The PDK used here is IHP SG13G2 with a modified .lib file: the timing, capacitance and power values were changed, while the .lef, .gds and wire RC files are unchanged. All results below are for the modified .lib, and differ from what the original PDK gives.

**src/rtl/ssd_driver.sv**
```systemverilog
// Four-digit seven-segment driver: a continuously running double-dabble
// converter turns a 13-bit value into BCD, and a time-multiplexed scan lights one digit at a time.

module ssd_add3 (
    input  logic [3:0] din,
    output logic [3:0] dout
);
    assign dout = (din >= 4'd5) ? din + 4'd3 : din;
endmodule

module ssd_driver #(
    parameter int REFRESH_DIV = 100000
) (
    input  logic        clk,
    input  logic        rst,
    input  logic [12:0] value,
    output logic [3:0]  Anode,
    output logic [6:0]  LED_out,
    output logic [15:0] bcd,
    output logic        busy
);
    localparam int NUM_DIGITS = 4;
    localparam int CW = (REFRESH_DIV > 1) ? $clog2(REFRESH_DIV) : 1;
    localparam logic [CW-1:0] CNT_MAX = CW'(REFRESH_DIV - 1);

    typedef enum logic [1:0] {IDLE, SHIFT, LATCH} state_t;

    state_t                           state, state_nx;
    logic [12:0]                      sr;
    logic [NUM_DIGITS-1:0][3:0]       scratch, adj;
    logic [3:0]                       iter;
    logic                             load, shift_en, latch_en;
    logic [CW-1:0]                    cnt;
    logic [1:0]                       idx;
    logic [3:0]                       nib;

    // per-digit +3 correction applied before every shift
    for (genvar g = 0; g < NUM_DIGITS; g++) begin : g_lane
        ssd_add3 u_add3 (.din(scratch[g]), .dout(adj[g]));
    end

    always_ff @(posedge clk or negedge rst) begin
        if (!rst) state <= IDLE;
        else      state <= state_nx;
    end

    always_comb begin
        state_nx = state;
        case (state)
            IDLE:    state_nx = SHIFT;
            SHIFT:   if (iter == 4'd12) state_nx = LATCH;
            LATCH:   state_nx = IDLE;
            default: state_nx = IDLE;
        endcase
    end

    always_comb begin
        load     = (state == IDLE);
        shift_en = (state == SHIFT);
        latch_en = (state == LATCH);
        busy     = (state != IDLE);
    end

    always_ff @(posedge clk or negedge rst) begin
        if (!rst) begin
            sr      <= '0;
            scratch <= '0;
            iter    <= '0;
        end else if (load) begin
            sr      <= value;
            scratch <= '0;
            iter    <= '0;
        end else if (shift_en) begin
            {scratch, sr} <= {adj[3][2:0], adj[2:0], sr, 1'b0};
            iter          <= iter + 4'd1;
        end
    end

    // bcd only ever takes a finished scratch, so the display never sees partial results
    always_ff @(posedge clk or negedge rst) begin
        if (!rst)          bcd <= '0;
        else if (latch_en) bcd <= scratch;
    end

    always_ff @(posedge clk or negedge rst) begin
        if (!rst) begin
            cnt <= '0;
            idx <= '0;
        end else if (cnt == CNT_MAX) begin
            cnt <= '0;
            idx <= idx + 2'd1;
        end else begin
            cnt <= cnt + 1'b1;
        end
    end

    function automatic logic [6:0] seg7(input logic [3:0] d);
        case (d)
            4'd0:    seg7 = 7'b0000001;
            4'd1:    seg7 = 7'b1001111;
            4'd2:    seg7 = 7'b0010010;
            4'd3:    seg7 = 7'b0000110;
            4'd4:    seg7 = 7'b1001100;
            4'd5:    seg7 = 7'b0100100;
            4'd6:    seg7 = 7'b0100000;
            4'd7:    seg7 = 7'b0001111;
            4'd8:    seg7 = 7'b0000000;
            4'd9:    seg7 = 7'b0000100;
            default: seg7 = 7'b1111111;
        endcase
    endfunction

    assign nib = bcd[{idx, 2'b00} +: 4];

    always_ff @(posedge clk or negedge rst) begin
        if (!rst) begin
            Anode   <= 4'b1111;
            LED_out <= 7'b1111111;
        end else begin
            Anode   <= ~(4'b0001 << idx);
            LED_out <= seg7(nib);
        end
    end
endmodule
```
**config.mk**
```make
export PLATFORM = ihp-sg13g2
export DESIGN_NAME = ssd_driver
export DESIGN_NICKNAME = d
export VERILOG_FILES = /design/src/rtl/ssd_driver.sv
export SDC_FILE = /design/constraint.sdc
export NUM_CORES = 1
export LEC_CHECK = 0
export BUFFER_PORTS_ARGS = -buffer_cell sg13g2_buf_1
export CAP_MARGIN = 20
export CORE_MARGIN = 24
export CORE_UTILIZATION = 60
export DETAILED_ROUTE_END_ITERATION = 10
export LIB_FILES = /design/modified/sg13g2_stdcell_typ_1p20V_25C.lib
export PLACE_DENSITY = 0.93
export SLEW_MARGIN = 20
export SYNTH_ARGS = -nofsm -noshare
export SYNTH_HDL_FRONTEND = slang
export SYNTH_SLANG_ARGS = --single-unit
export TNS_END_PERCENT = 1
```
**constraint.sdc**
```tcl
create_clock -name clk -period 2.5 [get_ports clk]
set_input_delay 0.5 -clock clk [delete_from_list [all_inputs] [get_ports clk]]
set_output_delay 0.5 -clock clk [all_outputs]
set_load 0.005 [all_outputs]
```
**ihp-sg13g2_excerpts/config.mk**
```make
# Excerpt of ihp-sg13g2/config.mk
# A value set with ?= is a default, which the design's own settings replace.
export DONT_USE_CELLS += \
sg13g2_lgcp_1 \
sg13g2_sighold \
sg13g2_slgcp_1 \
sg13g2_dfrbp_2
export IO_PLACER_V ?= Metal2
export IO_PLACER_H ?= Metal3
export MIN_ROUTING_LAYER    ?= Metal2
export MAX_ROUTING_LAYER    ?= Metal5
```
**ihp-sg13g2_excerpts/tech.lef**
```lef
# Excerpt of ihp-sg13g2/lef/sg13g2_tech.lef
LAYER Metal1
  TYPE ROUTING ;
  DIRECTION HORIZONTAL ;
  PITCH 0.42 ;
  WIDTH 0.16 ;
END Metal1
LAYER Metal2
  TYPE ROUTING ;
  DIRECTION VERTICAL ;
  PITCH 0.48 ;
  WIDTH 0.20 ;
END Metal2
LAYER Metal3
  TYPE ROUTING ;
  DIRECTION HORIZONTAL ;
  PITCH 0.42 ;
  WIDTH 0.20 ;
END Metal3
LAYER Metal4
  TYPE ROUTING ;
  DIRECTION VERTICAL ;
  PITCH 0.48 ;
  WIDTH 0.20 ;
END Metal4
LAYER Metal5
  TYPE ROUTING ;
  DIRECTION HORIZONTAL ;
  PITCH 0.42 ;
  WIDTH 0.20 ;
END Metal5
# Excerpt of ihp-sg13g2/lef/sg13g2_stdcell.lef
SITE CoreSite
  CLASS CORE ;
  SIZE 0.48 BY 3.78 ;
END CoreSite
```
**ihp-sg13g2_excerpts/setRC.tcl**
```tcl
# Excerpt of ihp-sg13g2/setRC.tcl
# Resistance in kohm and capacitance in pF, per um of wire. Final timing uses extracted values instead.
set_layer_rc -layer Metal2 -resistance 2.53519E-03 -capacitance 1.69121E-04
set_layer_rc -layer Metal3 -resistance 1.54329E-03 -capacitance 1.82832E-04
set_layer_rc -layer Metal4 -resistance 6.31424E-04 -capacitance 1.66454E-04
set_layer_rc -layer Metal5 -resistance 6.84051E-04 -capacitance 8.57431E-05
set_wire_rc -signal -resistance 2.07259E-03 -capacitance 1.73072E-04
set_wire_rc -clock -resistance 2.48603E-03 -capacitance 1.44812E-04
```
**ihp-sg13g2_excerpts/modified/cells.lib**
```liberty
/* modified .lib: these are not the original PDK's values */
/* Excerpt of the modified library that the flow read. Cells: for some kinds of gate, the type with
   the most instances after synthesis (run 1). It also covers part of the worst setup path after
   layout (run 1). Delay tables are given for some arcs of that path, cut to the rows and columns
   near its slews and loads. Further tables are examples, with their first few index points only.
   Other cells, attributes and tables are omitted. */
/* /design/modified/sg13g2_stdcell_typ_1p20V_25C.lib (modified) */
library (sg13g2_stdcell_typ_1p20V_25C) {
  delay_model : table_lookup;
  capacitive_load_unit (1,pf);
  leakage_power_unit : "1pW";
  time_unit : "1ns";
  voltage_unit : "1V";
  nom_voltage : 1.2;
  power_lut_template (POWER_7x7ds1) {
    variable_1 : input_transition_time;
    variable_2 : total_output_net_capacitance;
  }
  lu_table_template (TIMING_DELAY_7x7ds1) {
    variable_1 : input_net_transition;
    variable_2 : total_output_net_capacitance;
  }
  power_lut_template (passive_POWER_7x1ds1) {
    variable_1 : input_transition_time;
  }
  cell (sg13g2_a21oi_1) {
    area : 9.072;
    cell_leakage_power : 112.187;
    pin (Y) {
      direction : "output";
      function : "!((A1*A2)+B1)";
      timing () {
        related_pin : "A1";
        timing_sense : negative_unate;
        timing_type : combinational;
        cell_rise (TIMING_DELAY_7x7ds1) {
          index_1 ("0.0186, 0.0966, 0.174");
          index_2 ("0.001, 0.0234");
          values ( \
            "0.0445647, 0.169768", \
            "0.0690154, 0.200604", \
            "0.0823998, 0.226529" \
          );
        }
      }
    }
    pin (A1) {
      direction : "input";
      capacitance : 0.00385782;
    }
    pin (A2) {
      direction : "input";
      capacitance : 0.00390335;
    }
    pin (B1) {
      direction : "input";
      capacitance : 0.00368421;
    }
  }
  cell (sg13g2_and2_1) {
    area : 9.072;
    cell_leakage_power : 88.0704;
    pin (X) {
      direction : "output";
      function : "(A*B)";
      timing () {
        related_pin : "A";
        timing_sense : positive_unate;
        timing_type : combinational;
        cell_rise (TIMING_DELAY_7x7ds1) {
          index_1 ("0.0186, 0.0966");
          index_2 ("0.001, 0.0234, 0.039");
          values ( \
            "0.0689494, 0.140485, 0.185936", \
            "0.102427, 0.174975, 0.220347" \
          );
        }
      }
    }
    pin (A) {
      direction : "input";
      capacitance : 0.00279682;
    }
    pin (B) {
      direction : "input";
      capacitance : 0.00278973;
    }
  }
  cell (sg13g2_buf_1) {
    area : 7.2576;
    cell_leakage_power : 91.5631;
    pin (X) {
      direction : "output";
      function : "A";
      timing () {
        related_pin : "A";
        timing_sense : positive_unate;
        timing_type : combinational;
        cell_fall (TIMING_DELAY_7x7ds1) {
          index_1 ("0.0186, 0.0966, 0.174, 0.3294");
          index_2 ("0.001, 0.0234, 0.039, 0.0648");
          values ( \
            "0.0837903, 0.171547, 0.227011, 0.318267", \
            "0.135915, 0.225996, 0.281565, 0.372895", \
            "0.167619, 0.259908, 0.31565, 0.407223", \
            "0.211033, 0.309397, 0.364988, 0.456662" \
          );
        }
      }
    }
    pin (A) {
      direction : "input";
      capacitance : 0.002535;
    }
  }
  cell (sg13g2_dfrbpq_1) {
    area : 48.9888;
    cell_leakage_power : 428.833;
    pin (Q) {
      direction : "output";
      function : "IQ";
      timing () {
        related_pin : "CLK";
        timing_sense : non_unate;
        timing_type : rising_edge;
        cell_fall (TIMING_DELAY_7x7ds1) {
          index_1 ("0.0186, 0.0966");
          index_2 ("0.0234, 0.039");
          values ( \
            "0.196571, 0.229107", \
            "0.232042, 0.264707" \
          );
        }
      }
    }
    pin (CLK) {
      direction : "input";
      capacitance : 0.00312974;
      internal_power () {
        rise_power (passive_POWER_7x1ds1) {
          index_1 ("0.0186, 0.0966, 0.174");
          values ( \
            "0.0161283, 0.0155643, 0.0156029" \
          );
        }
      }
    }
    pin (D) {
      direction : "input";
      capacitance : 0.00160417;
    }
    pin (RESET_B) {
      direction : "input";
      capacitance : 0.00574793;
    }
    ff (IQ,IQN) {
      clear : "RESET_B'";
      clocked_on : "CLK";
      next_state : "D";
    }
  }
  cell (sg13g2_inv_1) {
    area : 5.4432;
    cell_leakage_power : 47.8824;
    pin (Y) {
      direction : "output";
      function : "!(A)";
      timing () {
        related_pin : "A";
        timing_sense : negative_unate;
        timing_type : combinational;
        cell_fall (TIMING_DELAY_7x7ds1) {
          index_1 ("0.174, 0.3294");
          index_2 ("0.001, 0.0234, 0.039");
          values ( \
            "0.0766183, 0.23088, 0.298181", \
            "0.0972315, 0.308317, 0.395136" \
          );
        }
      }
    }
    pin (A) {
      direction : "input";
      capacitance : 0.00401443;
    }
  }
  cell (sg13g2_mux2_1) {
    area : 18.144;
    cell_leakage_power : 332.558;
    pin (X) {
      direction : "output";
      function : "(!S*A0)+(S*A1)";
      timing () {
        related_pin : "A0";
        timing_sense : positive_unate;
        timing_type : combinational;
        cell_rise (TIMING_DELAY_7x7ds1) {
          index_1 ("0.0186, 0.0966");
          index_2 ("0.001, 0.0234, 0.039");
          values ( \
            "0.0769849, 0.1458, 0.189055", \
            "0.111591, 0.18073, 0.22408" \
          );
        }
      }
      internal_power () {
        related_pin : "S";
        rise_power (POWER_7x7ds1) {
          index_1 ("0.0186, 0.0966");
          index_2 ("0.001, 0.0234");
          values ( \
            "0.00943984, 0.00983566", \
            "0.00934485, 0.0097206" \
          );
        }
      }
    }
    pin (A0) {
      direction : "input";
      capacitance : 0.00283616;
    }
    pin (A1) {
      direction : "input";
      capacitance : 0.0029423;
    }
    pin (S) {
      direction : "input";
      capacitance : 0.00515132;
    }
  }
  cell (sg13g2_nand2_1) {
    area : 7.2576;
    cell_leakage_power : 82.0581;
    pin (Y) {
      direction : "output";
      function : "!(A*B)";
      timing () {
        related_pin : "A";
        timing_sense : negative_unate;
        timing_type : combinational;
        cell_rise (TIMING_DELAY_7x7ds1) {
          index_1 ("0.0186, 0.0966, 0.174");
          index_2 ("0.001, 0.0234");
          values ( \
            "0.0211277, 0.0807801", \
            "0.0406462, 0.120447", \
            "0.0503867, 0.151876" \
          );
        }
      }
    }
    pin (A) {
      direction : "input";
      capacitance : 0.00277049;
    }
    pin (B) {
      direction : "input";
      capacitance : 0.002859;
    }
  }
  cell (sg13g2_nor2_1) {
    area : 7.2576;
    cell_leakage_power : 115.264;
    pin (Y) {
      direction : "output";
      function : "!(A+B)";
      timing () {
        related_pin : "B";
        timing_sense : negative_unate;
        timing_type : combinational;
        cell_rise (TIMING_DELAY_7x7ds1) {
          index_1 ("0.0966, 0.174, 0.3294");
          index_2 ("0.001, 0.0234");
          values ( \
            "0.0950588, 0.331196", \
            "0.115199, 0.385412", \
            "0.142685, 0.480632" \
          );
        }
      }
    }
    pin (A) {
      direction : "input";
      capacitance : 0.00301027;
    }
    pin (B) {
      direction : "input";
      capacitance : 0.00288987;
    }
  }
  cell (sg13g2_o21ai_1) {
    area : 9.072;
    cell_leakage_power : 87.3816;
    pin (Y) {
      direction : "output";
      function : "!((A1+A2)*B1)";
      timing () {
        related_pin : "A1";
        timing_sense : negative_unate;
        timing_type : combinational;
        cell_rise (TIMING_DELAY_7x7ds1) {
          index_1 ("0.0186, 0.0966");
          index_2 ("0.001, 0.0234, 0.039");
          values ( \
            "0.112294, 0.375693, 0.556053", \
            "0.160185, 0.430134, 0.610969" \
          );
        }
      }
      internal_power () {
        related_pin : "B1";
        rise_power (POWER_7x7ds1) {
          index_1 ("0.0186, 0.0966");
          index_2 ("0.001, 0.0234, 0.039");
          values ( \
            "0.00220946, 0.00287948, 0.00286953", \
            "0.00200937, 0.00257155, 0.00262239" \
          );
        }
      }
    }
    pin (A1) {
      direction : "input";
      capacitance : 0.00418072;
    }
    pin (A2) {
      direction : "input";
      capacitance : 0.00414234;
    }
    pin (B1) {
      direction : "input";
      capacitance : 0.00397994;
    }
  }
  cell (sg13g2_or2_1) {
    area : 9.072;
    cell_leakage_power : 124.087;
    pin (X) {
      direction : "output";
      function : "(A+B)";
      timing () {
        related_pin : "A";
        timing_sense : positive_unate;
        timing_type : combinational;
        cell_rise (TIMING_DELAY_7x7ds1) {
          index_1 ("0.0186, 0.0966, 0.174");
          index_2 ("0.001, 0.0234");
          values ( \
            "0.0687674, 0.149256", \
            "0.114107, 0.195234", \
            "0.143346, 0.225534" \
          );
        }
      }
    }
    pin (A) {
      direction : "input";
      capacitance : 0.00239469;
    }
    pin (B) {
      direction : "input";
      capacitance : 0.00222821;
    }
  }
  cell (sg13g2_xnor2_1) {
    area : 14.5152;
    cell_leakage_power : 253.197;
    pin (Y) {
      direction : "output";
      function : "!(A^B)";
      timing () {
        related_pin : "A";
        timing_sense : non_unate;
        timing_type : combinational;
        cell_rise (TIMING_DELAY_7x7ds1) {
          index_1 ("0.0186, 0.0966");
          index_2 ("0.001, 0.0234");
          values ( \
            "0.070171, 0.240475", \
            "0.1057, 0.281972" \
          );
        }
      }
    }
    pin (A) {
      direction : "input";
      capacitance : 0.00517205;
    }
    pin (B) {
      direction : "input";
      capacitance : 0.00468125;
    }
  }
}
```
# results with the modified .lib
== Use of the excerpt's cells after synthesis (run 1) ==
{| class="wikitable"
|+ Instances and area
! library cell !! number !! area (um^2)
|-
| dfrbpq_1 || 81 || 3968.1
|-
| inv_1 || 34 || 185.1
|-
| o21ai_1 || 33 || 299.4
|-
| nand2_1 || 29 || 210.5
|-
| nor2_1 || 24 || 174.2
|-
| mux2_1 || 20 || 362.9
|-
| a21oi_1 || 20 || 181.4
|-
| and2_1 || 13 || 117.9
|-
| xnor2_1 || 10 || 145.2
|-
| buf_1 || 10 || 72.6
|-
| or2_1 || 3 || 27.2
|-
| types not in the excerpt (18) || 96 || 1178.8
|-
| all cells || 373 || 6923.1
|}

== Worst setup path after layout (run 1), arc by arc ==
Extracted parasitics: loads include the wires, and delays are computed at the effective capacitance, not at the whole load.

* Path type: register -> output
* Launch clock arrival: 0.6014 ns

{| class="wikitable"
|+ Arcs
! library cell !! pins !! edge in and out !! input wire delay (ns) !! input slew (ns) !! fanout !! output load (pF) !! cell delay (ns) !! arrival at the output (ns)
|-
| dfrbpq_1 || CLK -> Q || rise -> fall || 0.0000 || 0.0680 || 7 || 0.0348 || 0.2427 || 0.8440
|-
| buf_1 || A -> X || fall -> fall || 0.0004 || 0.1054 || 7 || 0.0394 || 0.2866 || 1.1310
|-
| nor2_1 || B -> Y || fall -> rise || 0.0002 || 0.2020 || 2 || 0.0128 || 0.2689 || 1.4001
|-
| inv_1 || A -> Y || rise -> fall || 0.0002 || 0.2386 || 1 || 0.0030 || 0.1007 || 1.5010
|-
| buf_1 || A -> X || fall -> fall || 0.0000 || 0.0749 || 1 || 0.0078 || 0.1486 || 1.6496
|}

* Data arrival time: 1.6497 ns
* Data required time: 2.0000 ns
* Setup slack: 0.3503 ns

# results with the modified .lib
==> impl_metrics.json, run 1 <==
{
  "status": "finished with violations",
  "violations": "fanout limit",
  "instances_no_fill": 460,
  "cp_common_cell": "buf_1",
  "clk_latency_ns": 0.60,
  "drt-total-wl_um": 11000,
  "cts_sinks": 81,
  "crit_chain": "buf_1 -> nor2_1 -> inv_1 -> buf_1",
  "drcViolationCount": 0,
  "slew_headroom": 0.830,
  "coreArea_sq_um": 10900,
  "rsz0062_at_grt": "no",
  "root_buffer": "buf_4",
  "p_per_area_nw_per_um2": 564,
  "antennaDiodeCount": 0,
  "crit_type": "reg -> out",
  "path_clk_slew_ns": 0.07,
  "fin_skew_ns": 0.00476,
  "slowest_stage": "buf_1",
  "cp.required_ns": 2.00,
  "path_max_fanout": 7,
  "synth_ff_type": "dfrbpq_1",
  "yosys.area.top_type": "dfrbpq_1",
  "maxCapViolations": 0,
  "critPathArrivalTime_ns": 1.65,
  "slew_violations": 0,
  "cts_buffer_depth": 2,
  "fillerInstances": 464,
  "yosys.cell_types.count": 29,
  "drt_first_iter_violations": 217,
  "multiInputGateArea_sq_um": 2580,
  "taps": 0,
  "drv_fanout": 1,
  "vdd_drop_max_v": 0.00579,
  "dp.cells": 428,
  "htree_levels": 4,
  "grt-ovfl-total": 0,
  "synth_cells": 373,
  "wl_per_cell_um": 23.8,
  "power.leakage_nw": 295,
  "regArea_sq_um": 3970,
  "grt_pass1_wl_um": 18500,
  "drive_above_1_share": 0.0717,
  "cpPeakStageDelay_ns": 0.29,
  "hold_buffers": 0,
  "hold_violations": 0,
  "die_h_um": 155,
  "antenna_found_initial": 0,
  "cp-start-kind": "flop",
  "rows": 27,
  "vias_per_cell": 6.07,
  "synth_area_sq_um": 6920,
  "ant_nets": 0,
  "die_area_sq_um": 24200,
  "grt_pass1_vias": 2861,
  "clock.fmax_mhz": 465,
  "ios": 43,
  "grt_max_degree": 17,
  "synth_nets": 388,
  "post-route-period-util": 0.860,
  "setup_viol_count_final": 0,
  "yosys-top-cells-area": "dfrbpq_1, mux2_1, o21ai_1",
  "fin_nets": 462,
  "drtPass1Iterations": 4,
  "ys_seq_area_frac": 0.573,
  "setup_tns_ns": 0,
  "endpoint_kind": "output pin",
  "vias": 2794,
  "postCtsSetupBuffers": 0,
  "port_buffers": 42,
  "ys_ff_latch": 81,
  "holdCritPathClass": "in -> reg",
  "hpwl_um": 8320,
  "worst_slew_pin_slew_ns": 0.427,
  "post_cts_resized": 0,
  "initial_core_util": 0.634,
  "yosysWarnings": 1,
  "fin_crit_ns": 2.15,
  "cts_buffers": 17,
  "netlist.area_leader.share": 0.573,
  "die_w_um": 155,
  "avgSynthCellArea_sq_um": 18.6,
  "cts_tree": "built",
  "grtUsageTotal": 0.0674,
  "area_growth_pct": 12.9,
  "place_congestion": 0.508
}
[cells in the final DEF (no fill, tap or decap), drive strengths merged]
master | Yosys | routed
nand4 | 3 | 3
o21ai | 33 | 33
buf | 19 | 106
nor4 | 3 | 3
nand3 | 8 | 8
a22oi | 16 | 16
inv | 34 | 34
a21o | 2 | 2
a21oi | 20 | 20
mux4 | 4 | 4
xor2 | 10 | 10
and2 | 13 | 13
and3 | 2 | 2
nor2 | 24 | 24
mux2 | 20 | 20
dfrbpq | 81 | 81
nor3 | 5 | 5
nand2 | 29 | 29
nand3b | 8 | 8
or3 | 1 | 1
or2 | 3 | 3
nor2b | 11 | 11
xnor2 | 10 | 10
a221oi | 1 | 1
nand2b | 11 | 11
and4 | 2 | 2
[cells by family (layout without fill, tap and decap cells)]
family / count (synthesis) / count (layout) / share of synthesized area
mux: 24 / 24 / 0.0744
simple gates: 123 / 123 / 0.156
xor+xnor: 20 / 20 / 0.0419
buf+inv: 53 / 140 / 0.0540
flops: 81 / 81 / 0.573
compound gates: 72 / 72 / 0.100
[layout make-up]
cell class	instances	area share
clock buffers	32	0.0675
repair buffers	74	0.0708
flip-flops and latches	81	0.508
inverters	34	0.0237
multi-input cells	239	0.330
[power by group]
group | switching, mW | internal [mW] | total [mW]
clock | 0.367 | 0.820 | 1.19
combinational | 0.152 | 0.185 | 0.336
sequential | 0.0712 | 2.81 | 2.88
[per-layer routing]
| layer | global-route usage | share of wire | vias up | wire [um] |
|---|---|---|---|---|
| Metal5 | 0 | 0 | - | 0 |
| Metal4 | 0.00114 | 0.033 | 0 | 364 |
| Metal3 | 0.0956 | 0.41 | 84 | 4490 |
| Metal2 | 0.183 | 0.56 | 1220 | 6110 |
| Metal1 | - | - | 1490 | - |
[per-stage QoR]
| stage | hold slack [ns] | power, mW | utilization | area, sq um | setup slack, ns |
|---|---|---|---|---|---|
| 4_1_cts | 0.123 | 4.43 | 0.715 | 7820 | 0.333 |
| 3_3_place_gp | 0.275 | 3.26 | 0.667 | 7290 | 0.908 |
| 2_1_floorplan | 0.265 | 3.11 | - | 6920 | 1.08 |
| 3_5_place_dp | 0.287 | 3.28 | 0.667 | 7290 | 0.802 |
| 6_report | 0.141 | 4.41 | 0.715 | 7820 | 0.350 |
| 5_1_grt | 0.107 | 4.54 | 0.715 | 7820 | 0.193 |
[path summary, 6_finish.rpt]
path,slack [ns],startpoint,cells after the start,endpoint
setup / recovery,0.35,state[0],4,busy
hold reg to reg,0.30,cnt[3],1,cnt[3]
setup reg to reg,0.73,state[1],7,scratch[15]
min in group asynchronous,0.48,rst,2,scratch[10]
max in group asynchronous,1.47,rst,3,sr[6]
hold / removal,0.14,value[0],3,sr[0]
[synthesized netlist by cell type (2+ instances only)]
cell type / count
a21o_1: 2
nand2b_1: 11
nand3b_1: 8
a21oi_1: 20
dfrbpq_1: 81
o21ai_1: 33
xor2_1: 10
nor3_1: 5
buf_8: 2
inv_1: 34
buf_1: 10
nand2_1: 29
nand3_1: 8
nor2b_1: 11
buf_2: 6
mux2_1: 20
or2_1: 3
and2_1: 13
mux4_1: 4
nor4_1: 3
xnor2_1: 10
a22oi_1: 16
and4_1: 2
nor2_1: 24
nand4_1: 3
and3_1: 2
[worst max-delay path: cells and delay by family (launching register included)]
family	cells	cell delay, ns
buffers and inverters	3	0.54
DFF	1	0.24
and+or+nand+nor	1	0.27
[flip-flops by register name (all words and copies together), names as in the netlist]
signal / count
state: 2
iter: 4
scratch: 16
LED_out: 7
idx: 2
bcd: 16
Anode: 4
sr: 13
cnt: 17
Note: power is estimated with default switching activity, not from simulation.
==> run 2, diff against run 1 <==
Settings changed: BUFFER_PORTS_ARGS -buffer_cell sg13g2_buf_1 to -buffer_cell sg13g2_buf_2.
# results with the modified .lib
==> impl_metrics.json, run 2 (synthesis results as in run 1) <==
{
  "status": "finished with violations",
  "violations": "fanout limit",
  "port_buffers": 42,
  "cp-start-kind": "flop",
  "hold_buffers": 0,
  "die_h_um": 155,
  "hold_path_end": "sr[0]",
  "coreArea_sq_um": 10900,
  "cts_tree": "built",
  "worstHoldStart": "value[0]",
  "ios": 43,
  "fin_crit_ns": 1.99,
  "vias": 2921,
  "rrSetupSlack_ns": 0.70,
  "dp_worst_setup_slack_ns": 0.629,
  "grt_max_degree": 17,
  "area_growth_pct": 14.5,
  "final_cell_mix": "dfrbpq_1, buf_2, buf_1",
  "fin_nets": 468,
  "drt-total-wl_um": 11800,
  "die_w_um": 155,
  "clk_latency_ns": 0.61,
  "ant_nets": 0,
  "critPathArrivalTime_ns": 1.49,
  "top_regs": "cnt (17), bcd (16), scratch (16)",
  "cts_sinks": 81,
  "r2r.worst_path.cells": 6,
  "cts_buffers": 17,
  "hpwl_um": 8390,
  "fin_skew_ns": 0.00601,
  "place_congestion": 0.509,
  "endpoint_kind": "output pin",
  "initial_core_util": 0.634,
  "rsz0062_at_grt": "no",
  "slew_violations": 0,
  "rows": 27,
  "vias_per_cell": 6.27,
  "root_buffer": "buf_4",
  "final_common_cell": "dfrbpq_1",
  "setup_tns_ns": 0,
  "worst_slew_pin_slew_ns": 0.447,
  "maxCapViolations": 0,
  "p_per_area_nw_per_um2": 566,
  "htree_levels": 4,
  "vdd_drop_max_v": 0.00489,
  "cp.required_ns": 2.00,
  "fillerInstances": 444,
  "post_cts_resized": 0,
  "top_register": "cnt",
  "r2r-end": "LED_out[3]",
  "path_clk_slew_ns": 0.06,
  "finalPower_mw": 4.48,
  "holdCritPathClass": "in -> reg",
  "cts_buffer_depth": 2,
  "antenna_found_initial": 0,
  "drcViolationCount": 0,
  "wl_per_cell_um": 25.2,
  "worst_slack_ns": 0.512,
  "slew_headroom": 0.822,
  "hold_violations": 0,
  "die_area_sq_um": 24200,
  "drt_first_iter_violations": 357,
  "drv_fanout": 1,
  "drive_above_1_share": 0.161,
  "crit_type": "reg -> out",
  "antennaDiodeCount": 0,
  "dp.cells": 434,
  "grt-ovfl-total": 0,
  "drtPass1Iterations": 5,
  "rr_startpoint": "idx[1]",
  "setup_viol_count_final": 0,
  "largest_register_ff_count": 17,
  "grtUsageTotal": 0.0693,
  "postCtsSetupBuffers": 0,
  "grt_pass1_wl_um": 18800,
  "post-route-period-util": 0.795,
  "holdPathStages": 3,
  "power.leakage_nw": 295,
  "grt_pass1_vias": 2872,
  "path_max_fanout": 6,
  "instances_no_fill": 466,
  "clock.fmax_mhz": 503,
  "taps": 0
}
==> run 2: layer usage <==
| metal | up-vias | GRT usage | routed length [um] |
|---|---|---|---|
| Metal3 | 120 | 0.103 | 4940 |
| Metal1 | 1496 | - | - |
| Metal4 | 0 | 0.00549 | 775 |
| Metal5 | - | 0 | 0 |
| Metal2 | 1305 | 0.178 | 6040 |
==> run 2: power by group <==
part / switching [mW] / internal (mW)
clock network: 0.379 / 0.821
registers: 0.0747 / 2.81
logic: 0.171 / 0.226
total: 0.625 / 3.86
==> run 2: through the flow <==
stage,utilization,hold slack [ns],cell area [sq um]
6_report,0.726,0.142,7930
5_1_grt,0.726,0.0942,7930
4_1_cts,0.726,0.126,7930
3_5_place_dp,0.677,0.281,7400
3_3_place_gp,0.676,0.286,7380
2_1_floorplan,-,0.265,6920
==> run 2: critical path, cell delays in order, from the launching register on <==
cell and delay, ns:
dfrbpq_1 0.21, buf_1 0.21, nor2_1 0.22, inv_1 0.10, buf_2 0.15
==> run 2: final cells by class <==
cell class | count | area (sq um) | area share
Inverter | 34 | 185 | 0.0233
Multi-Input combinational cell | 239 | 2580 | 0.326
Sequential cell | 81 | 3970 | 0.501
Timing Repair Buffer | 80 | 664 | 0.0838
Clock buffer | 32 | 528 | 0.0666
==> run 2: worst max-delay path by stage <==
| stage | startpoint | end | slack, ns | depth (start not counted) |
|---|---|---|---|---|
| 4_1_cts | state[0] | busy | 0.47 | 4 |
| 3_5_place_dp | rst | cnt[14] | 0.63 | 4 |
| 3_3_place_gp | rst | scratch[4] | 0.85 | 3 |
| 5_1_grt | state[0] | busy | 0.35 | 4 |
| 2_1_floorplan | state[0] | busy | 1.08 | 4 |
| 6_report | state[0] | busy | 0.51 | 4 |
==> run 3, diff against run 2 <==
Settings changed: ABC_AREA set to 1, CORE_UTILIZATION 60 to 58, PLACE_DENSITY 0.93 to 0.91.
Clock period 2.5 ns to 2.05 ns, I/O delays scaled along.
# results with the modified .lib
==> impl_metrics.json, run 3 <==
{
  "internal-power_mw": 4.78,
  "rsz0062_at_grt": "no",
  "top_register": "cnt",
  "top_regs": "cnt (17), bcd (16), scratch (16)",
  "antenna_found_initial": 0,
  "rrSetupSlack_ns": 0.27,
  "holdPathStages": 3,
  "maxCapViolations": 0,
  "multiInputGateArea_sq_um": 2270,
  "port_buffers": 42,
  "coreArea_sq_um": 10900,
  "largest_register_ff_count": 17,
  "power.leakage_nw": 295,
  "combinationalPowerShare": 0.100,
  "root_buffer": "buf_4",
  "synth_ff_type": "dfrbpq_1",
  "worst_slew_pin_slew_ns": 0.500,
  "drcViolationCount": 0,
  "grt_max_degree": 17,
  "cts_tree": "built",
  "ys_seq_area_frac": 0.594,
  "setup_viol_count_final": 0,
  "ant_nets": 0,
  "synth_area_sq_um": 6680,
  "grt-ovfl-total": 0,
  "final_common_cell": "nand2_1",
  "p_per_area_nw_per_um2": 711,
  "cp-start-kind": "flop",
  "avgSynthCellArea_sq_um": 16.2,
  "yosysMostFrequentCell": "nand2_1",
  "cp.required_ns": 1.64,
  "fillerInstances": 448,
  "worst_slack_ns": 0.203,
  "fin_crit_ns": 1.85,
  "grt_pass1_wl_um": 18500,
  "die_h_um": 155,
  "grt_pass1_vias": 2969,
  "taps": 0,
  "yosys.cell_types.count": 23,
  "dp_worst_setup_slack_ns": 0.245,
  "r2r-end": "cnt[15]",
  "ys_ff_latch": 81,
  "yosys.area.top_type": "dfrbpq_1",
  "p_seq_frac": 0.642,
  "cts_buffers": 17,
  "busiest_layer": "Metal2",
  "die_w_um": 155,
  "vias": 3154,
  "slew_violations": 0,
  "fin_nets": 519,
  "area_growth_pct": 18.0,
  "metal2_usage": 0.174,
  "drtPass1Iterations": 4,
  "vdd_drop_max_v": 0.0114,
  "metal3_usage": 0.103,
  "synth_nets": 428,
  "yosysWarnings": 1,
  "use_metal4": 0.00133,
  "hold_violations": 0,
  "endpoint_kind": "output pin",
  "hold_path_end": "sr[6]",
  "cts_sinks": 81,
  "netlist.area_leader.share": 0.594,
  "yosys-top-cells-area": "dfrbpq_1, nand2_1, o21ai_1",
  "yosys-top-cells-count": "nand2_1, dfrbpq_1, inv_1, o21ai_1, nand3_1",
  "htree_levels": 4,
  "finalCoreUtilization": 0.721,
  "setup_tns_ns": 0,
  "place_congestion": 0.527,
  "status": "finished with violations",
  "critPathArrivalTime_ns": 1.44,
  "drive_above_1_share": 0.159,
  "initial_core_util": 0.612,
  "grtUsageTotal": 0.0674,
  "fin_skew_ns": 0.00501,
  "drt-total-wl_um": 11800,
  "hpwl_um": 8720,
  "clk_latency_ns": 0.60,
  "cts_buffer_depth": 2,
  "slew_headroom": 0.800,
  "die_area_sq_um": 24100,
  "crit_type": "reg -> out",
  "drt_first_iter_violations": 244,
  "p_sw_frac": 0.146,
  "r2r.worst_path.cells": 10,
  "worstHoldStart": "value[6]",
  "drv_fanout": 1,
  "clkPwrFrac": 0.258,
  "final_cell_mix": "nand2_1, dfrbpq_1, inv_1",
  "path_max_fanout": 7,
  "p_sw_mw": 0.819,
  "vias_per_cell": 6.10,
  "post-route-period-util": 0.901,
  "antennaDiodeCount": 0,
  "clock.fmax_mhz": 541,
  "violations": "fanout limit",
  "regArea_sq_um": 3970,
  "ios": 43,
  "rows": 27,
  "synth_cells": 413,
  "holdCritPathClass": "in -> reg",
  "rr_startpoint": "cnt[0]",
  "path_clk_slew_ns": 0.06,
  "wl_per_cell_um": 22.9
}
[run 3: cell count changes after synthesis, sizes merged, moves of 13 or more]
cell	delta
and2	-13
inv	+36
mux2	-16
nand3	+25
nand2	+69
[run 3: worst max-delay path by stage]
| stage | slack (ns) | depth (start not counted) | to | from |
|---|---|---|---|---|
| finish | 0.20 | 4 | busy | state[1] |
| global route | 0.03 | 10 | cnt[15] | cnt[0] |
| CTS | 0.15 | 4 | busy | state[1] |
| detailed placement | 0.25 | 10 | cnt[15] | cnt[0] |
| global placement | 0.40 | 10 | cnt[15] | cnt[0] |
| floorplan | 0.52 | 6 | idx[1] | cnt[0] |
[run 3: power by group through the flow]
stage	registers [mW]	logic (mW)	clock network [mW]
global route	3.61	0.630	1.54
finish	3.60	0.559	1.44
detailed placement	3.65	0.550	0
CTS	3.60	0.561	1.46
global placement	3.65	0.529	0
floorplan	3.62	0.261	0
[run 3: what timing repair did]
action,in CTS,in global routing
gates resized for setup,1,0
hold buffers,0,7
pin swaps,1,1
endpoints found under the setup margin,1,2
setup buffers,1,1
endpoints found under the hold margin,0,7
[run 3: cell families after synthesis]
logic type      synth area share
simple gates               0.213
mux                       0.0109
xor+xnor                  0.0239
buf+inv                   0.0668
flops                      0.594
compound gates            0.0918
[run 3: layer usage]
metal / wire length, um / share of wire
Metal5: 0 / 0
Metal4: 786 / 0.066
Metal3: 4980 / 0.42
Metal2: 6080 / 0.51
[run 3: cell type report]
| type | count | area share |
|---|---|---|
| timing repair buffer | 81 | 0.0930 |
| multi-input combinational | 253 | 0.288 |
| sequential | 81 | 0.504 |
| clock buffer | 32 | 0.0670 |
| inverter | 70 | 0.0484 |
[run 3: worst max-delay path: stages, from the launching register on]
cell and delay [ns]:
dfrbpq_1 0.22, buf_1 0.25, nor2_2 0.12, inv_1 0.10
buf_2 0.15
[run 3: through the flow]
| stage | power [mW] | instances | hold WS, ns | area [sq um] |
|---|---|---|---|---|
| final | 5.60 | 517 | 0.0554 | 7880 |
| after detailed placement | 4.20 | 476 | 0.284 | 7220 |
| after global routing | 5.78 | 517 | 0.00320 | 7880 |
| after floorplan | 3.88 | 413 | 0.266 | 6680 |
| after CTS | 5.62 | 509 | 0.00236 | 7760 |
| after global placement | 4.18 | 476 | 0.277 | 7220 |
